===== config.mk =====
export PLATFORM = asap7
export DESIGN_NAME = ctrl_pipe
export DESIGN_NICKNAME = d
export VERILOG_FILES = /design/src/rtl/pipe_pkg.sv /design/src/rtl/branch_resolve.sv /design/src/rtl/ctrl_pipe.sv
export SDC_FILE = /design/constraint.sdc
export NUM_CORES = 1
export LEC_CHECK = 0
export BUFFER_PORTS_ARGS = -buffer_cell BUFx2_ASAP7_75t_R
export CORE_MARGIN = 2.5
export CORE_UTILIZATION = 35
export CORNER = TC
export DETAILED_ROUTE_END_ITERATION = 16
export HOLD_SLACK_MARGIN = 12.0
export PLACE_DENSITY = 0.69
export RECOVER_POWER = 100
export SETUP_SLACK_MARGIN = 20.0
export SLEW_MARGIN = 20
export SYNTH_ARGS = -nofsm -noshare
export SYNTH_HDL_FRONTEND = slang
export SYNTH_SLANG_ARGS = --single-unit
export TNS_END_PERCENT = 100

===== constraint.sdc =====
# times in ps, capacitances in fF
create_clock -name clk -period 840 [get_ports clk]
set_clock_uncertainty 5 [all_clocks]
set_input_delay 42 -clock clk [delete_from_list [all_inputs] [get_ports clk]]
set_output_delay 42 -clock clk [all_outputs]
set_load 5 [all_outputs]

===== src/rtl/pipe_pkg.sv =====
// Shared definitions for the RV32I control pipeline.
// Holds opcode/func3 constants, the ResultSrc and pc_src encodings, and the
// packed per-stage control word carried from EX through WB.
package pipe_pkg;

  // Register-index width used by the control word.
  localparam int REG_AW_PKG = 5;

  // Major opcodes, kept here so decoder-side code shares one definition.
  localparam logic [6:0] OP_LOAD   = 7'b0000011;
  localparam logic [6:0] OP_STORE  = 7'b0100011;
  localparam logic [6:0] OP_OPIMM  = 7'b0010011;
  localparam logic [6:0] OP_OP     = 7'b0110011;
  localparam logic [6:0] OP_BRANCH = 7'b1100011;
  localparam logic [6:0] OP_JAL    = 7'b1101111;
  localparam logic [6:0] OP_JALR   = 7'b1100111;

  // Branch conditions selected by func3.
  localparam logic [2:0] F3_BEQ = 3'b000;
  localparam logic [2:0] F3_BNE = 3'b001;
  localparam logic [2:0] F3_BLT = 3'b100;
  localparam logic [2:0] F3_BGE = 3'b101;

  // ResultSrc: where the WB value comes from.
  typedef enum logic [1:0] {
    RES_ALU  = 2'b00,
    RES_LOAD = 2'b01,
    RES_PC4  = 2'b10,
    RES_IMM  = 2'b11
  } result_src_t;

  // Next-PC selection.
  typedef enum logic [1:0] {
    PC_PLUS4  = 2'b00,
    PC_TARGET = 2'b01,
    PC_ALU    = 2'b10
  } pc_src_t;

  // Control word held by each of the E, M and W stage registers.
  typedef struct packed {
    logic                  mem_write;
    logic                  alu_src;
    logic                  reg_write;
    logic                  jump;
    logic                  branch;
    logic                  jalr;
    logic [1:0]            result_src;
    logic [2:0]            alu_control;
    logic [2:0]            func3;
    logic [REG_AW_PKG-1:0] rd;
    logic                  valid;
  } ctrl_t;

  // A bubble is the all-zero word: not valid, no writes, no control flow.
  localparam ctrl_t CTRL_BUBBLE = '0;

  // Evaluate the conditional-branch outcome for a func3 and the EX flags.
  function automatic logic branch_cond(input logic [2:0] func3,
                                       input logic       zero,
                                       input logic       lt);
    logic taken;
    taken = 1'b0;
    case (func3)
      F3_BEQ:  taken = zero;
      F3_BNE:  taken = ~zero;
      F3_BLT:  taken = lt;
      F3_BGE:  taken = ~lt;
      default: taken = 1'b0;
    endcase
    return taken;
  endfunction

endpackage


===== src/rtl/branch_resolve.sv =====
// Combinational control-flow resolution for the EX stage.
// Ports:
//   valid       in  EX stage holds a real instruction
//   branch      in  conditional branch
//   jump        in  jal
//   jalr        in  jalr
//   func3       in  branch condition select
//   alu_zero    in  EX ALU result == 0
//   alu_lt      in  EX ALU less-than outcome
//   pc_src      out 00 pc+4, 01 pc+imm, 10 ALU result
module branch_resolve
  import pipe_pkg::*;
(
  input  logic       valid,
  input  logic       branch,
  input  logic       jump,
  input  logic       jalr,
  input  logic [2:0] func3,
  input  logic       alu_zero,
  input  logic       alu_lt,
  output logic [1:0] pc_src
);

  always_comb begin
    pc_src = PC_PLUS4;
    if (valid) begin
      // jalr wins over jump/branch so a malformed word never picks pc+imm.
      if (jalr) begin
        pc_src = PC_ALU;
      end else if (jump || (branch && branch_cond(func3, alu_zero, alu_lt))) begin
        pc_src = PC_TARGET;
      end
    end
  end

endmodule


===== src/rtl/ctrl_pipe.sv =====
// Control pipeline for a 5-stage RV32I core.
// Carries the decode-stage control word through EX, MEM and WB, resolves
// branch/jal/jalr in EX, and generates load-use stalls, IF/ID flushes and
// EX bubbles. A data-memory wait freezes every stage.
// Ports:
//   clk, rst_n            clock, synchronous active-low reset
//   mem_wait              global freeze from data memory
//   *_d                   controller outputs and register indices at decode
//   alu_zero_e, alu_lt_e  EX ALU flags for branch evaluation
//   alu_src_e, alu_control_e, rd_e       registered EX controls
//   pc_src_e, stall_f, stall_d, flush_d  combinational hazard/redirect
//   mem_write_m, reg_write_m, result_src_m, rd_m  registered MEM controls
//   reg_write_w, result_src_w, rd_w               registered WB controls
module ctrl_pipe
  import pipe_pkg::*;
#(
  parameter int         REG_AW      = 5,
  parameter logic [1:0] RESULT_LOAD = 2'b01
) (
  input  logic              clk,
  input  logic              rst_n,
  input  logic              mem_wait,
  input  logic              mem_write_d,
  input  logic              alu_src_d,
  input  logic              reg_write_d,
  input  logic              jump_d,
  input  logic              branch_d,
  input  logic              jalr_d,
  input  logic [1:0]        result_src_d,
  input  logic [2:0]        alu_control_d,
  input  logic [2:0]        func3_d,
  input  logic [REG_AW-1:0] rs1_d,
  input  logic [REG_AW-1:0] rs2_d,
  input  logic [REG_AW-1:0] rd_d,
  input  logic              alu_zero_e,
  input  logic              alu_lt_e,
  output logic              alu_src_e,
  output logic [2:0]        alu_control_e,
  output logic [REG_AW-1:0] rd_e,
  output logic [1:0]        pc_src_e,
  output logic              stall_f,
  output logic              stall_d,
  output logic              flush_d,
  output logic              mem_write_m,
  output logic              reg_write_m,
  output logic [1:0]        result_src_m,
  output logic [REG_AW-1:0] rd_m,
  output logic              reg_write_w,
  output logic [1:0]        result_src_w,
  output logic [REG_AW-1:0] rd_w
);

  ctrl_t ctrl_d;
  ctrl_t ctrl_p0;  // EX
  ctrl_t ctrl_p1;  // MEM
  ctrl_t ctrl_p2;  // WB

  logic taken_e;
  logic lu;

  // Decode: pack the controller outputs into a valid control word.
  always_comb begin
    ctrl_d             = CTRL_BUBBLE;
    ctrl_d.mem_write   = mem_write_d;
    ctrl_d.alu_src     = alu_src_d;
    ctrl_d.reg_write   = reg_write_d;
    ctrl_d.jump        = jump_d;
    ctrl_d.branch      = branch_d;
    ctrl_d.jalr        = jalr_d;
    ctrl_d.result_src  = result_src_d;
    ctrl_d.alu_control = alu_control_d;
    ctrl_d.func3       = func3_d;
    ctrl_d.rd          = rd_d;
    ctrl_d.valid       = 1'b1;
  end

  // EX: control-flow resolution and hazard detection.
  branch_resolve u_branch_resolve (
    .valid    (ctrl_p0.valid),
    .branch   (ctrl_p0.branch),
    .jump     (ctrl_p0.jump),
    .jalr     (ctrl_p0.jalr),
    .func3    (ctrl_p0.func3),
    .alu_zero (alu_zero_e),
    .alu_lt   (alu_lt_e),
    .pc_src   (pc_src_e)
  );

  assign taken_e = (pc_src_e != PC_PLUS4);

  // rs2 is compared even for formats without rs2; the extra stall is harmless.
  assign lu = ctrl_p0.valid && ctrl_p0.reg_write &&
              (ctrl_p0.result_src == RESULT_LOAD) &&
              (ctrl_p0.rd != '0) &&
              ((ctrl_p0.rd == rs1_d) || (ctrl_p0.rd == rs2_d));

  // A freeze holds fetch/decode and defers any redirect until it lifts;
  // a redirect overrides a load-use stall because the D instruction dies.
  assign stall_f = mem_wait | (lu & ~taken_e);
  assign stall_d = mem_wait | (lu & ~taken_e);
  assign flush_d = ~mem_wait & taken_e;

  always_ff @(posedge clk) begin
    if (!rst_n) begin
      ctrl_p0 <= CTRL_BUBBLE;
      ctrl_p1 <= CTRL_BUBBLE;
      ctrl_p2 <= CTRL_BUBBLE;
    end else if (!mem_wait) begin
      ctrl_p0 <= (lu || taken_e) ? CTRL_BUBBLE : ctrl_d;
      // MEM: advance EX word.
      ctrl_p1 <= ctrl_p0;
      // WB: advance MEM word.
      ctrl_p2 <= ctrl_p1;
    end
  end

  assign alu_src_e     = ctrl_p0.alu_src;
  assign alu_control_e = ctrl_p0.alu_control;
  assign rd_e          = ctrl_p0.rd;

  assign mem_write_m   = ctrl_p1.mem_write;
  assign reg_write_m   = ctrl_p1.reg_write;
  assign result_src_m  = ctrl_p1.result_src;
  assign rd_m          = ctrl_p1.rd;

  assign reg_write_w   = ctrl_p2.reg_write;
  assign result_src_w  = ctrl_p2.result_src;
  assign rd_w          = ctrl_p2.rd;

  // Later stages carry the full word for simplicity; fold the fields they
  // never drive out into one sink.
  logic unused_stage_bits;
  assign unused_stage_bits = ^{ctrl_p1, ctrl_p2};

endmodule


## Yosys cells after proc, flatten, opt, wreduce, memory -nomap -nowiden

Index checks and enable logic that the tools add are counted.
Widths: inputs -> output; s select.

- Bitwise gates (word level): 7
- Reduce and logical (&&, ||, !) cells: 11
- Mux-type cells: 7
- Equal/unequal tests: 6

Operators with widths:

| operator | number |
|---|---|
| $mux 20 | 1 |
| $eq 5x5->1 | 2 |
| $eq 3x3->1 const B | 2 |
| $logic_and 1x1->1 | 5 |
| $reduce_bool 5->1 | 1 |
| $mux 2 | 2 |
| $not 1->1 | 4 |
| $pmux 1 s4 | 1 |
| $eq 3x1->1 const B | 1 |
| $logic_not 3->1 | 1 |
| $logic_or 1x1->1 | 3 |
| $mux 1 | 3 |
| $and 1x1->1 | 2 |
| $eq 2x1->1 const B | 1 |
| $reduce_bool 2->1 | 1 |
| $or 1x1->1 | 1 |

- Input port bits: 34
- Output and inout port bits: 31
- Register bits: 37
- Word-level logic and storage cells: 49

## Depth between registers and ports, before layout

Gate-level depths: netlist of run 1.

- Depth after elaboration: 13
- Mapped depth: 6
- Gate-level depth less buffers: 5

## Modules after synthesis

Synthesis of run 1 repeated with hierarchy kept, for this count alone.

- Cells, all modules: 183
- Area total of the unflattened synthesis: 23.765 sq um

Modules (own cells, without submodules):

| module | times used | cells each | area an instance (sq um) | seq. area each (sq um) |
|---|---|---|---|---|
| ctrl_pipe | 1 | 170 | 22.628 | 10.789 |
| branch_resolve | 1 | 13 | 1.137 | 0.000 |

## Worst setup path after synthesis of run 1

Ideal clock, no wire load.

- Path kind: register -> output
- From: register ctrl_p0, in the netlist rd_e[0]
- To: output port stall_f
- Stages on the path, launching flop included: 6
- Setup slack: 550.8 ps
- Arrival time: 242.2 ps
- Buffers on the path: 1
- Required time: 793.0 ps
- Cells stage by stage: DFFHQNx1 -> XNOR2x1 -> OR5x1 -> AOI221x1 -> AO21x1 -> BUFx2

- Cells in the longest elaborated chain, start to end: 5
- Elaborated cells between the ends (all ways): 8
- Classes of those cells: 2 x eq/ne; 2 x bitwise; 4 x reduce/logical

RTL lines:

| what | RTL line | text |
|---|---|---|
| start: declaration | ctrl_pipe.sv:54 | `ctrl_t ctrl_p0;` |
| start signal: assignment | ctrl_pipe.sv:109 | `ctrl_p0 <= (lu \|\| taken_e) ? CTRL_BUBBLE : ctrl_d;` |
| $eq 5x5->1 / $reduce_bool 5->1 (equally long branches) | ctrl_pipe.sv:95, ctrl_pipe.sv:94 |  |
| $logic_or 1x1->1 / $logic_and 1x1->1 (equally long branches) | ctrl_pipe.sv:95, ctrl_pipe.sv:93 |  |
| $logic_and 1x1->1 (*) | ctrl_pipe.sv:94 | `(ctrl_p0.rd != '0) &&` |
| $and 1x1->1 (*) | - |  |
| $or 1x1->1 (*) | - |  |
| end: declaration | ctrl_pipe.sv:41 | `output logic stall_f,` |

Every way passes the cells marked *; elsewhere a longest branch is shown, timed or not.

## Worst setup path after layout of run 1

- From: register ctrl_p0, in the netlist rd_e[0]
- To: output port stall_d

- Cells in the longest elaborated chain, start to end: 5
- Elaborated cells between the ends (all ways): 8
- Classes of those cells: 2 x eq/ne; 2 x bitwise; 4 x reduce/logical

RTL lines:

| what | RTL line | text |
|---|---|---|
| $eq 5x5->1 / $reduce_bool 5->1 (equally long branches) | ctrl_pipe.sv:95, ctrl_pipe.sv:94 |  |
| $logic_or 1x1->1 / $logic_and 1x1->1 (equally long branches) | ctrl_pipe.sv:95, ctrl_pipe.sv:93 |  |
| $logic_and 1x1->1 (*) | ctrl_pipe.sv:94 |  |
| $and 1x1->1 (*) | ctrl_pipe.sv:100 | `assign stall_d = mem_wait \| (lu & ~taken_e);` |
| $or 1x1->1 (*) | ctrl_pipe.sv:100 |  |
| end: declaration | ctrl_pipe.sv:42 | `output logic stall_d,` |

Marks and branches as above.

==> impl_metrics.toml, run 1 <==
[timing]
slew_headroom_pct = 30.2
drv_slew = 0
fin_crit_ps = 338
fmax_mhz = 2960
post-route-period-util_pct = 40.2
finalSetupTns_ps = 0
setup_violations = 0
rsz0062_at_grt = "no"
tightest_slew_ps = 223
layout_setup_ws_ps = 502
hold_viol_final = 0

[die]
start_util_pct = 37.3
io_pins = 65
core_sq_um = 64.3
die_x_um = 13.3
die_h_um = 13.3
num_rows = 29
dieArea_sq_um = 176

[detailed_routing]
routed_wl_um = 572
vias = 1770
via_per_inst = 5.58
drc = 0
drt.antenna.violating_nets = 0
drtIter0Drc = 66
first_pass_iters = 4
routedWlPerCell_um = 1.80

[worst_setup_path]
cp-end-kind = "primary output"
regToRegStartpoint = "rd_e[0]"
crit_required_ps = 793
crit_type = "reg -> out"
cp.arrival_ps = 291
rr_worst_depth = 5
cp_max_fo = 5
rrSetupSlack_ps = 513
crit_start = "rd_e[0]"
startpoint_type = "register"
r2r_end = "ctrl_p0[15]"

[finish]
multiInputGateArea_sq_um = 9.80
regArea_sq_um = 10.8
syn2layout_area_growth_pct = 30.4
num_antenna_cells = 0
fin_cells = 317
final_cell_area_sq_um = 31.3
fill_cells = 355
layout-drive-gt1-share_pct = 47.1
nets = 292

[synth]
synth_area_leaders = "DFFHQNx1 (45%), OA211x2 (10%), AO32x1 (9.2%)"
async_flop_share_pct = 0
synth_seq_area_share_pct = 45.0
yosys_register_bits = 37
synth_area_leader_cell = "DFFHQNx1"
synth_common_cells = "INVx1 (39), DFFHQNx1 (37), OA211x2 (21)"
synth.most_common_cell = "INVx1"
ys.flop_type = "DFFHQNx1"
ys_types = 20
synth_cells = 182
syn-mean-instance-area_sq_um = 0.132
synth_top_cell_area_share_pct = 45.0
synth_fp_nets = 216
yosysWarnings = 1
syn_area_sq_um = 24.0

[clock_network]
clockBufferDepth = 2
cts_resized = 0
clock_sink_count = 37
postCtsSetupBuffers = 0
root_buffer = "BUFx2"
cts_inserted_buffers = 5
ctsHtreeMaxLevel = 2
tritoncts = "done"
worstSkewPairLatency_ps = 53
clk_pin_slew_ps = 35

[placement]
preCtsSetupSlack_ps = 516
dpl-instance-area_sq_um = 28.6
gp_congestion = 0.494
place_hpwl_um = 447
placed_cells = 283
numPortBuffers = 64

[pwr]
power_uw = 112
p_comb_share_pct = 21.8
ir_worst_vdd_v = 0.00112
pwr_density_cell_nw_per_um2 = 3600
p_seq_share_pct = 51.8
p_switching_uw = 33.2
p_leak_uw = 0.0250
p_int_uw = 79.2
swShare_pct = 29.5
clkPwrFrac_pct = 26.4

[global_route]
grt_pass1_wl_um = 861
grt_pass1_vias = 1700
track_usage_pct = 3.82
grt_max_degree = 58
gr-total-overflow = 0

[min_path]
hold_start = "jalr_d"
holdPathEnd = "ctrl_p0[14]"
whs_path_depth = 3
min_path_type = "in -> reg"

[status]
outcome = "finished, final reports clean"

[run]
max_cap_viol_count = 0
==> layout by cell type, fill, tap and decap left out, drive strengths merged, types with 2 or more instances in the layout <==
cell,n
OR5,2
XNOR2,10
AO21,2
INV,41
OR2,2
NOR2,2
DFFHQN,37
NAND2,18
OA211,21
BUF,96
AND3,2
AO32,19
==> sequential cells by signal, indices dropped and copies added, names as in the netlist, 2 cells and up <==
| register | count |
|---|---|
| ctrl_p0 | 11 |
| rd_e | 5 |
| rd_m | 5 |
| rd_w | 5 |
| alu_control_e | 3 |
| result_src_m | 2 |
| result_src_w | 2 |
==> critical path: stages (launching register included) <==
cell,delay [ps]
DFFHQNx1,79
XNOR2x1,30
OR5x1,53
AOI221x1,19
AO21x1,25
BUFx2,31
==> how the worst max path moves through the flow <==
stage / cells after the start / endpoint
floorplan: 5 / stall_f
global placement: 5 / ctrl_p0[15]
detailed placement: 5 / ctrl_p0[15]
CTS: 5 / stall_d
global route: 5 / stall_d
finish: 5 / stall_d
==> metrics by stage <==
stage	util (%)	hold slack (ps)
after global routing	48.6	12.0
after global placement	44.6	60.7
final	48.6	15.4
after floorplan	-	44.0
after detailed placement	44.6	61.1
after CTS	47.8	13.3
==> logic make-up (layout without fill, tap and decap cells) <==
group | after synthesis | in the layout | synth area share [%]
buffers and inverters | 60 | 137 | 14.1
AOI/OAI and AO/OA | 45 | 45 | 22.1
DFF | 37 | 37 | 45.0
and+or+nand+nor | 30 | 30 | 11.4
xor gates and xnor gates | 10 | 10 | 7.30
==> cell type report <==
cell class,count,share of cell area (%)
well taps,58,5.41
flip-flops and latches,37,34.5
clock buffers,6,1.82
repair buffers,90,21.0
multi-input cells,85,31.3
inverters,39,5.46
clock inverters,2,0.466
==> layer usage <==
| metal | vias to the layer above | track usage (%) | routed length, um |
|---|---|---|---|
| M1 | 747 | - | - |
| M2 | 893 | 7.30 | 202 |
| M3 | 95 | 6.18 | 228 |
| M4 | 35 | 3.46 | 93 |
| M5 | 0 | 2.15 | 48 |
| M6 | 0 | 0 | 0 |
| M7 | - | 0 | 0 |
==> power by group through the flow <==
stage / Clock (uW) / Sequential [uW] / Combinational [uW]
4_1_cts: 30.2 / 58.2 / 24.2
6_report: 29.7 / 58.2 / 24.5
3_3_place_gp: 0 / 60.4 / 22.5
5_1_grt: 32.0 / 58.4 / 25.9
2_1_floorplan: 0 / 60.2 / 17.3
3_5_place_dp: 0 / 60.5 / 22.7
==> repair_timing <==
item	in CTS	in global routing
hold endpoints to repair	19	7
endpoints found under the setup margin	0	0
hold buffers	19	7
(Power assumes the default switching activity.)
==> inputs of run 2 (changes only) <==
- ABC_AREA: not set -> 1
- PLACE_DENSITY: 0.69 -> 0.68
- clock period: 840 -> 335 ps (I/O delays scaled with it)
==> impl_metrics.toml, run 2 <==
[synth]
ys_types = 17
syn_area_sq_um = 28.8
synth.most_common_cell = "NAND2x1"
synth_seq_area_share_pct = 37.4
synth_area_leaders = "DFFHQNx1 (37%), NAND2x1 (12%), NAND3x1 (12%)"
async_flop_share_pct = 0
synth_top_cell_area_share_pct = 37.4
yosys_register_bits = 37
synth_cells = 224
synth_fp_nets = 258
syn-mean-instance-area_sq_um = 0.129
synth_common_cells = "NAND2x1 (40), INVx1 (39), DFFHQNx1 (37)"
yosysWarnings = 1
synth_area_leader_cell = "DFFHQNx1"
ys.flop_type = "DFFHQNx1"

[worst_setup_path]
rrSetupSlack_ps = 20
cp-end-kind = "register"
regToRegStartpoint = "rd_e[0]"
cp.arrival_ps = 351
rr_worst_depth = 10
r2r_end = "ctrl_p0[16]"
crit_required_ps = 371
startpoint_type = "register"
cp_max_fo = 10
crit_type = "reg -> reg"

[placement]
dpl-instance-area_sq_um = 34.1
gp_congestion = 0.517
place_hpwl_um = 492
numPortBuffers = 64

[clock_network]
clockBufferDepth = 2
clock_sink_count = 37
worstSkewPairLatency_ps = 53
cts_inserted_buffers = 5
clk_pin_slew_ps = 36
ctsHtreeMaxLevel = 2
tritoncts = "done"
root_buffer = "BUFx2"

[die]
die_x_um = 14.1
die_h_um = 14.1
num_rows = 32
core_sq_um = 77.9
start_util_pct = 37.0
io_pins = 65
dieArea_sq_um = 198

[timing]
post-route-period-util_pct = 94.0
hold_viol_final = 0
fmax_mhz = 3170
slew_headroom_pct = 37.0
drv_slew = 0
finalSetupTns_ps = 0
fin_crit_ps = 315
setup_violations = 0
rsz0062_at_grt = "yes"
tightest_slew_ps = 201

[min_path]
whs_path_depth = 5
hold_start = "result_src_d[0]"
min_path_type = "in -> reg"
holdPathEnd = "ctrl_p0[12]"

[global_route]
grt_max_degree = 47
grt_pass1_wl_um = 1020
grt_pass1_vias = 2129
gr-total-overflow = 0
track_usage_pct = 3.99

[pwr]
p_leak_uw = 0.0317
ir_worst_vdd_v = 0.00190
pwr_density_cell_nw_per_um2 = 8020
power_uw = 313

[finish]
final_cell_mix = "BUFx2 (124), NAND2x1 (40), INVx1 (39)"
num_antenna_cells = 0
fin_util_pct = 50.2
layout_commonest_cell = "BUFx2"
layout-drive-gt1-share_pct = 48.2
final_cell_area_sq_um = 39.1
largest_reg_flops = 11
fill_cells = 449
syn2layout_area_growth_pct = 35.5
nets = 367
top_register = "ctrl_p0"

[detailed_routing]
routedWlPerCell_um = 1.59
drt.antenna.violating_nets = 0
via_per_inst = 5.39
drtIter0Drc = 31
routed_wl_um = 634
drc = 0
first_pass_iters = 4
vias = 2145

[run]
max_cap_viol_count = 0

[status]
outcome = "finished, final reports clean"
-- run 2: changes by cell type after synthesis, moves of 3 or more --
| cell | change |
|---|---|
| OAI21x1 | +3 |
| XNOR2x2 | +8 |
| OA211x2 | -4 |
| AO32x1 | -19 |
| XNOR2x1 | -10 |
| AOI21x1 | +22 |
| NAND2x1 | +22 |
| NOR2x1 | +6 |
| NAND3x1 | +21 |
-- run 2: how the worst max path moves through the flow --
stage,start,to,cells after the start
global placement,rd_e[4],stall_f,8
floorplan,rd_e[4],stall_f,8
CTS,rd_e[0],stall_f,8
global route,rd_e[0],stall_f,8
finish,rd_e[0],ctrl_p0[16],10
detailed placement,rd_e[4],stall_d,8
-- run 2: worst max-delay path: stages (launching register included) --
cell,delay (ps)
DFFHQNx1,70
XNOR2x2,36
NOR2x1,12
NAND3x1,18
NAND2x1,13
AOI21x1,14
BUFx4,32
BUFx2,47
NAND3x1,18
AOI21x1,14
BUFx2,22
-- run 2: cell type report --
type / instances / area, sq um / area share [%]
timing repair buffer: 124 / 9.26 / 23.7
sequential: 37 / 10.8 / 27.6
clock buffer: 8 / 0.846 / 2.16
inverter: 39 / 1.71 / 4.36
multi-input combinational: 126 / 14.6 / 37.4
tap: 64 / 1.87 / 4.77
-- run 2: metrics by stage --
stage	hold WS, ps	worst slack [ps]	instances
after floorplan	23.3	48.3	224
after global placement	42.7	60.8	335
after detailed placement	43.0	56.4	335
after CTS	12.7	20.1	395
after global routing	13.3	8.43	398
final	14.6	20.0	398
-- run 2: where the power goes --
group / internal (uW) / switching, uW / leakage, uW / total (uW)
sequential: 139 / 5.36 / 0.00833 / 144
clock: 43.0 / 43.1 / 0.00102 / 86.1
combinational: 38.2 / 45.3 / 0.0223 / 83.5
-- run 2: kinds of logic after synthesis --
family | synth area share [%]
AND/OR/NAND/NOR | 27.6
buffers and inverters | 12.1
AO/OA/AOI/OAI | 17.4
flip-flops | 37.4
XOR/XNOR | 5.56
-- run 2: routing by layer --
metal  vias up  GRT usage, %  wire length [um]
M7           -             0                 0
M2        1106          7.43               233
M6           0             0                 0
M5           0          1.65                43
M4          41          2.13                53
M3          84          8.24               303
M1         914             -                 -
-- run 2: timing repair --
item,4_1_cts,5_1_grt
hold buffers,47,1
setup buffers,4,2
endpoints found under the hold margin,19,1
endpoints found under the setup margin,2,2
resized for setup,3,5
cloned,1,0
pin swaps,2,7
==> inputs of run 3 (changes only) <==
- PLACE_DENSITY: 0.68 -> not set
- PLACE_DENSITY_LB_ADDON: not set -> 0.2
- SLEW_MARGIN: 20 -> 10
==> impl_metrics.toml, run 3 (same netlist as run 2, synthesis figures left out) <==
[detailed_routing]
drc = 0
drt.antenna.violating_nets = 0
first_pass_iters = 3
routed_wl_um = 659
drtIter0Drc = 14
routedWlPerCell_um = 1.66
vias = 2133
via_per_inst = 5.36

[clock_network]
cts_inserted_buffers = 5
root_buffer = "BUFx2"
clk_pin_slew_ps = 35
worstSkewPairLatency_ps = 54
clock_sink_count = 37
clockBufferDepth = 2
ctsHtreeMaxLevel = 2
tritoncts = "done"

[global_route]
gr-total-overflow = 0
track_usage_pct = 4.10
grt_pass1_wl_um = 1030
use_m3_pct = 7.50
use_m4_pct = 2.47
grt_util_m2_pct = 7.94
grt.busiest_layer = "M2"
grt_max_degree = 56
grt_pass1_vias = 2087

[timing]
rsz0062_at_grt = "no"
drv_slew = 0
post-route-period-util_pct = 91.9
fmax_mhz = 3250
setup_violations = 0
layout_setup_ws_ps = 27.3
tightest_slew_ps = 123
hold_viol_final = 0
slew_headroom_pct = 61.6
finalSetupTns_ps = 0
fin_crit_ps = 308

[placement]
preCtsSetupSlack_ps = 54.8
numPortBuffers = 64
placed_cells = 337
dpl-instance-area_sq_um = 34.3
place_hpwl_um = 486
gp_congestion = 0.496

[finish]
nets = 367
final_cell_mix = "BUFx2 (126), NAND2x1 (40), INVx1 (39)"
final_cell_area_sq_um = 39.0
num_antenna_cells = 0
regArea_sq_um = 10.8
fin_cells = 398
layout_commonest_cell = "BUFx2"
multiInputGateArea_sq_um = 14.6
largest_reg_flops = 11
fill_cells = 433
top_register = "ctrl_p0"
layout-drive-gt1-share_pct = 47.9
syn2layout_area_growth_pct = 35.2
fin_util_pct = 50.0

[worst_setup_path]
cp_max_fo = 11
startpoint_type = "register"
crit_required_ps = 369
crit_type = "reg -> reg"
cp.arrival_ps = 342
cp-end-kind = "register"

[pwr]
ir_worst_vdd_v = 0.00187
p_leak_uw = 0.0313
pwr_density_cell_nw_per_um2 = 8050

[die]
core_sq_um = 77.9
io_pins = 65
dieArea_sq_um = 198
start_util_pct = 37.0
num_rows = 32
die_h_um = 14.1
die_x_um = 14.1

[min_path]
min_path_type = "in -> reg"

[status]
outcome = "finished, final reports clean"

[run]
max_cap_viol_count = 0
run 3: worst max-delay path: stages, from the launching register on:
cell and delay (ps):
DFFHQNx1 73, XNOR2x2 37, NOR2x1 13, NAND3x1 17
NAND2x1 13, AOI21x1 18, BUFx2 36, BUFx6f 31
NAND3x1 12, BUFx2 21, AOI21x1 11
run 3: what timing repair did:
action,CTS,global route
resized for setup,0,2
setup endpoints to repair,2,2
cloned,0,0
setup buffers,1,1
pin swaps,1,3
endpoints found under the hold margin,19,7
hold buffers,44,7
run 3: cell type report:
| type | count | share of cell area, % |
|---|---|---|
| Sequential cell | 37 | 27.7 |
| Tap cell | 64 | 4.79 |
| Clock buffer | 8 | 2.17 |
| Inverter | 39 | 4.38 |
| Multi-Input combinational cell | 126 | 37.4 |
| Timing Repair Buffer | 124 | 23.6 |
run 3: worst paths after layout:
path,start,end,slack (ps),depth (start not counted)
worst max register to register,rd_e[4],ctrl_p0[15],27,10
worst min-delay path,jalr_d,ctrl_p0[14],14,5
worst max-delay path,rd_e[4],ctrl_p0[15],27,10
worst min register to register,ctrl_p0[19],ctrl_p0[19],59,3
run 3: routing by layer:
metal | wire length, um | vias to the layer above
M1 | - | 914
M2 | 249 | 1096
M3 | 288 | 85
M4 | 64 | 38
M5 | 57 | 0
M6 | 0 | 0
M7 | 0 | -
run 3: metrics by stage:
| stage | power (uW) | hold slack [ps] |
|---|---|---|
| 2_1_floorplan | 205 | 23.3 |
| 3_3_place_gp | 223 | 42.2 |
| 3_5_place_dp | 223 | 42.8 |
| 4_1_cts | 315 | 12.1 |
| 5_1_grt | 325 | 12.2 |
| 6_report | 314 | 13.8 |
run 3: power breakdown:
part / switching (uW) / internal (uW)
Combinational: 44.9 / 37.6
Clock: 44.3 / 43.0
Sequential: 5.57 / 138
Total: 94.8 / 219
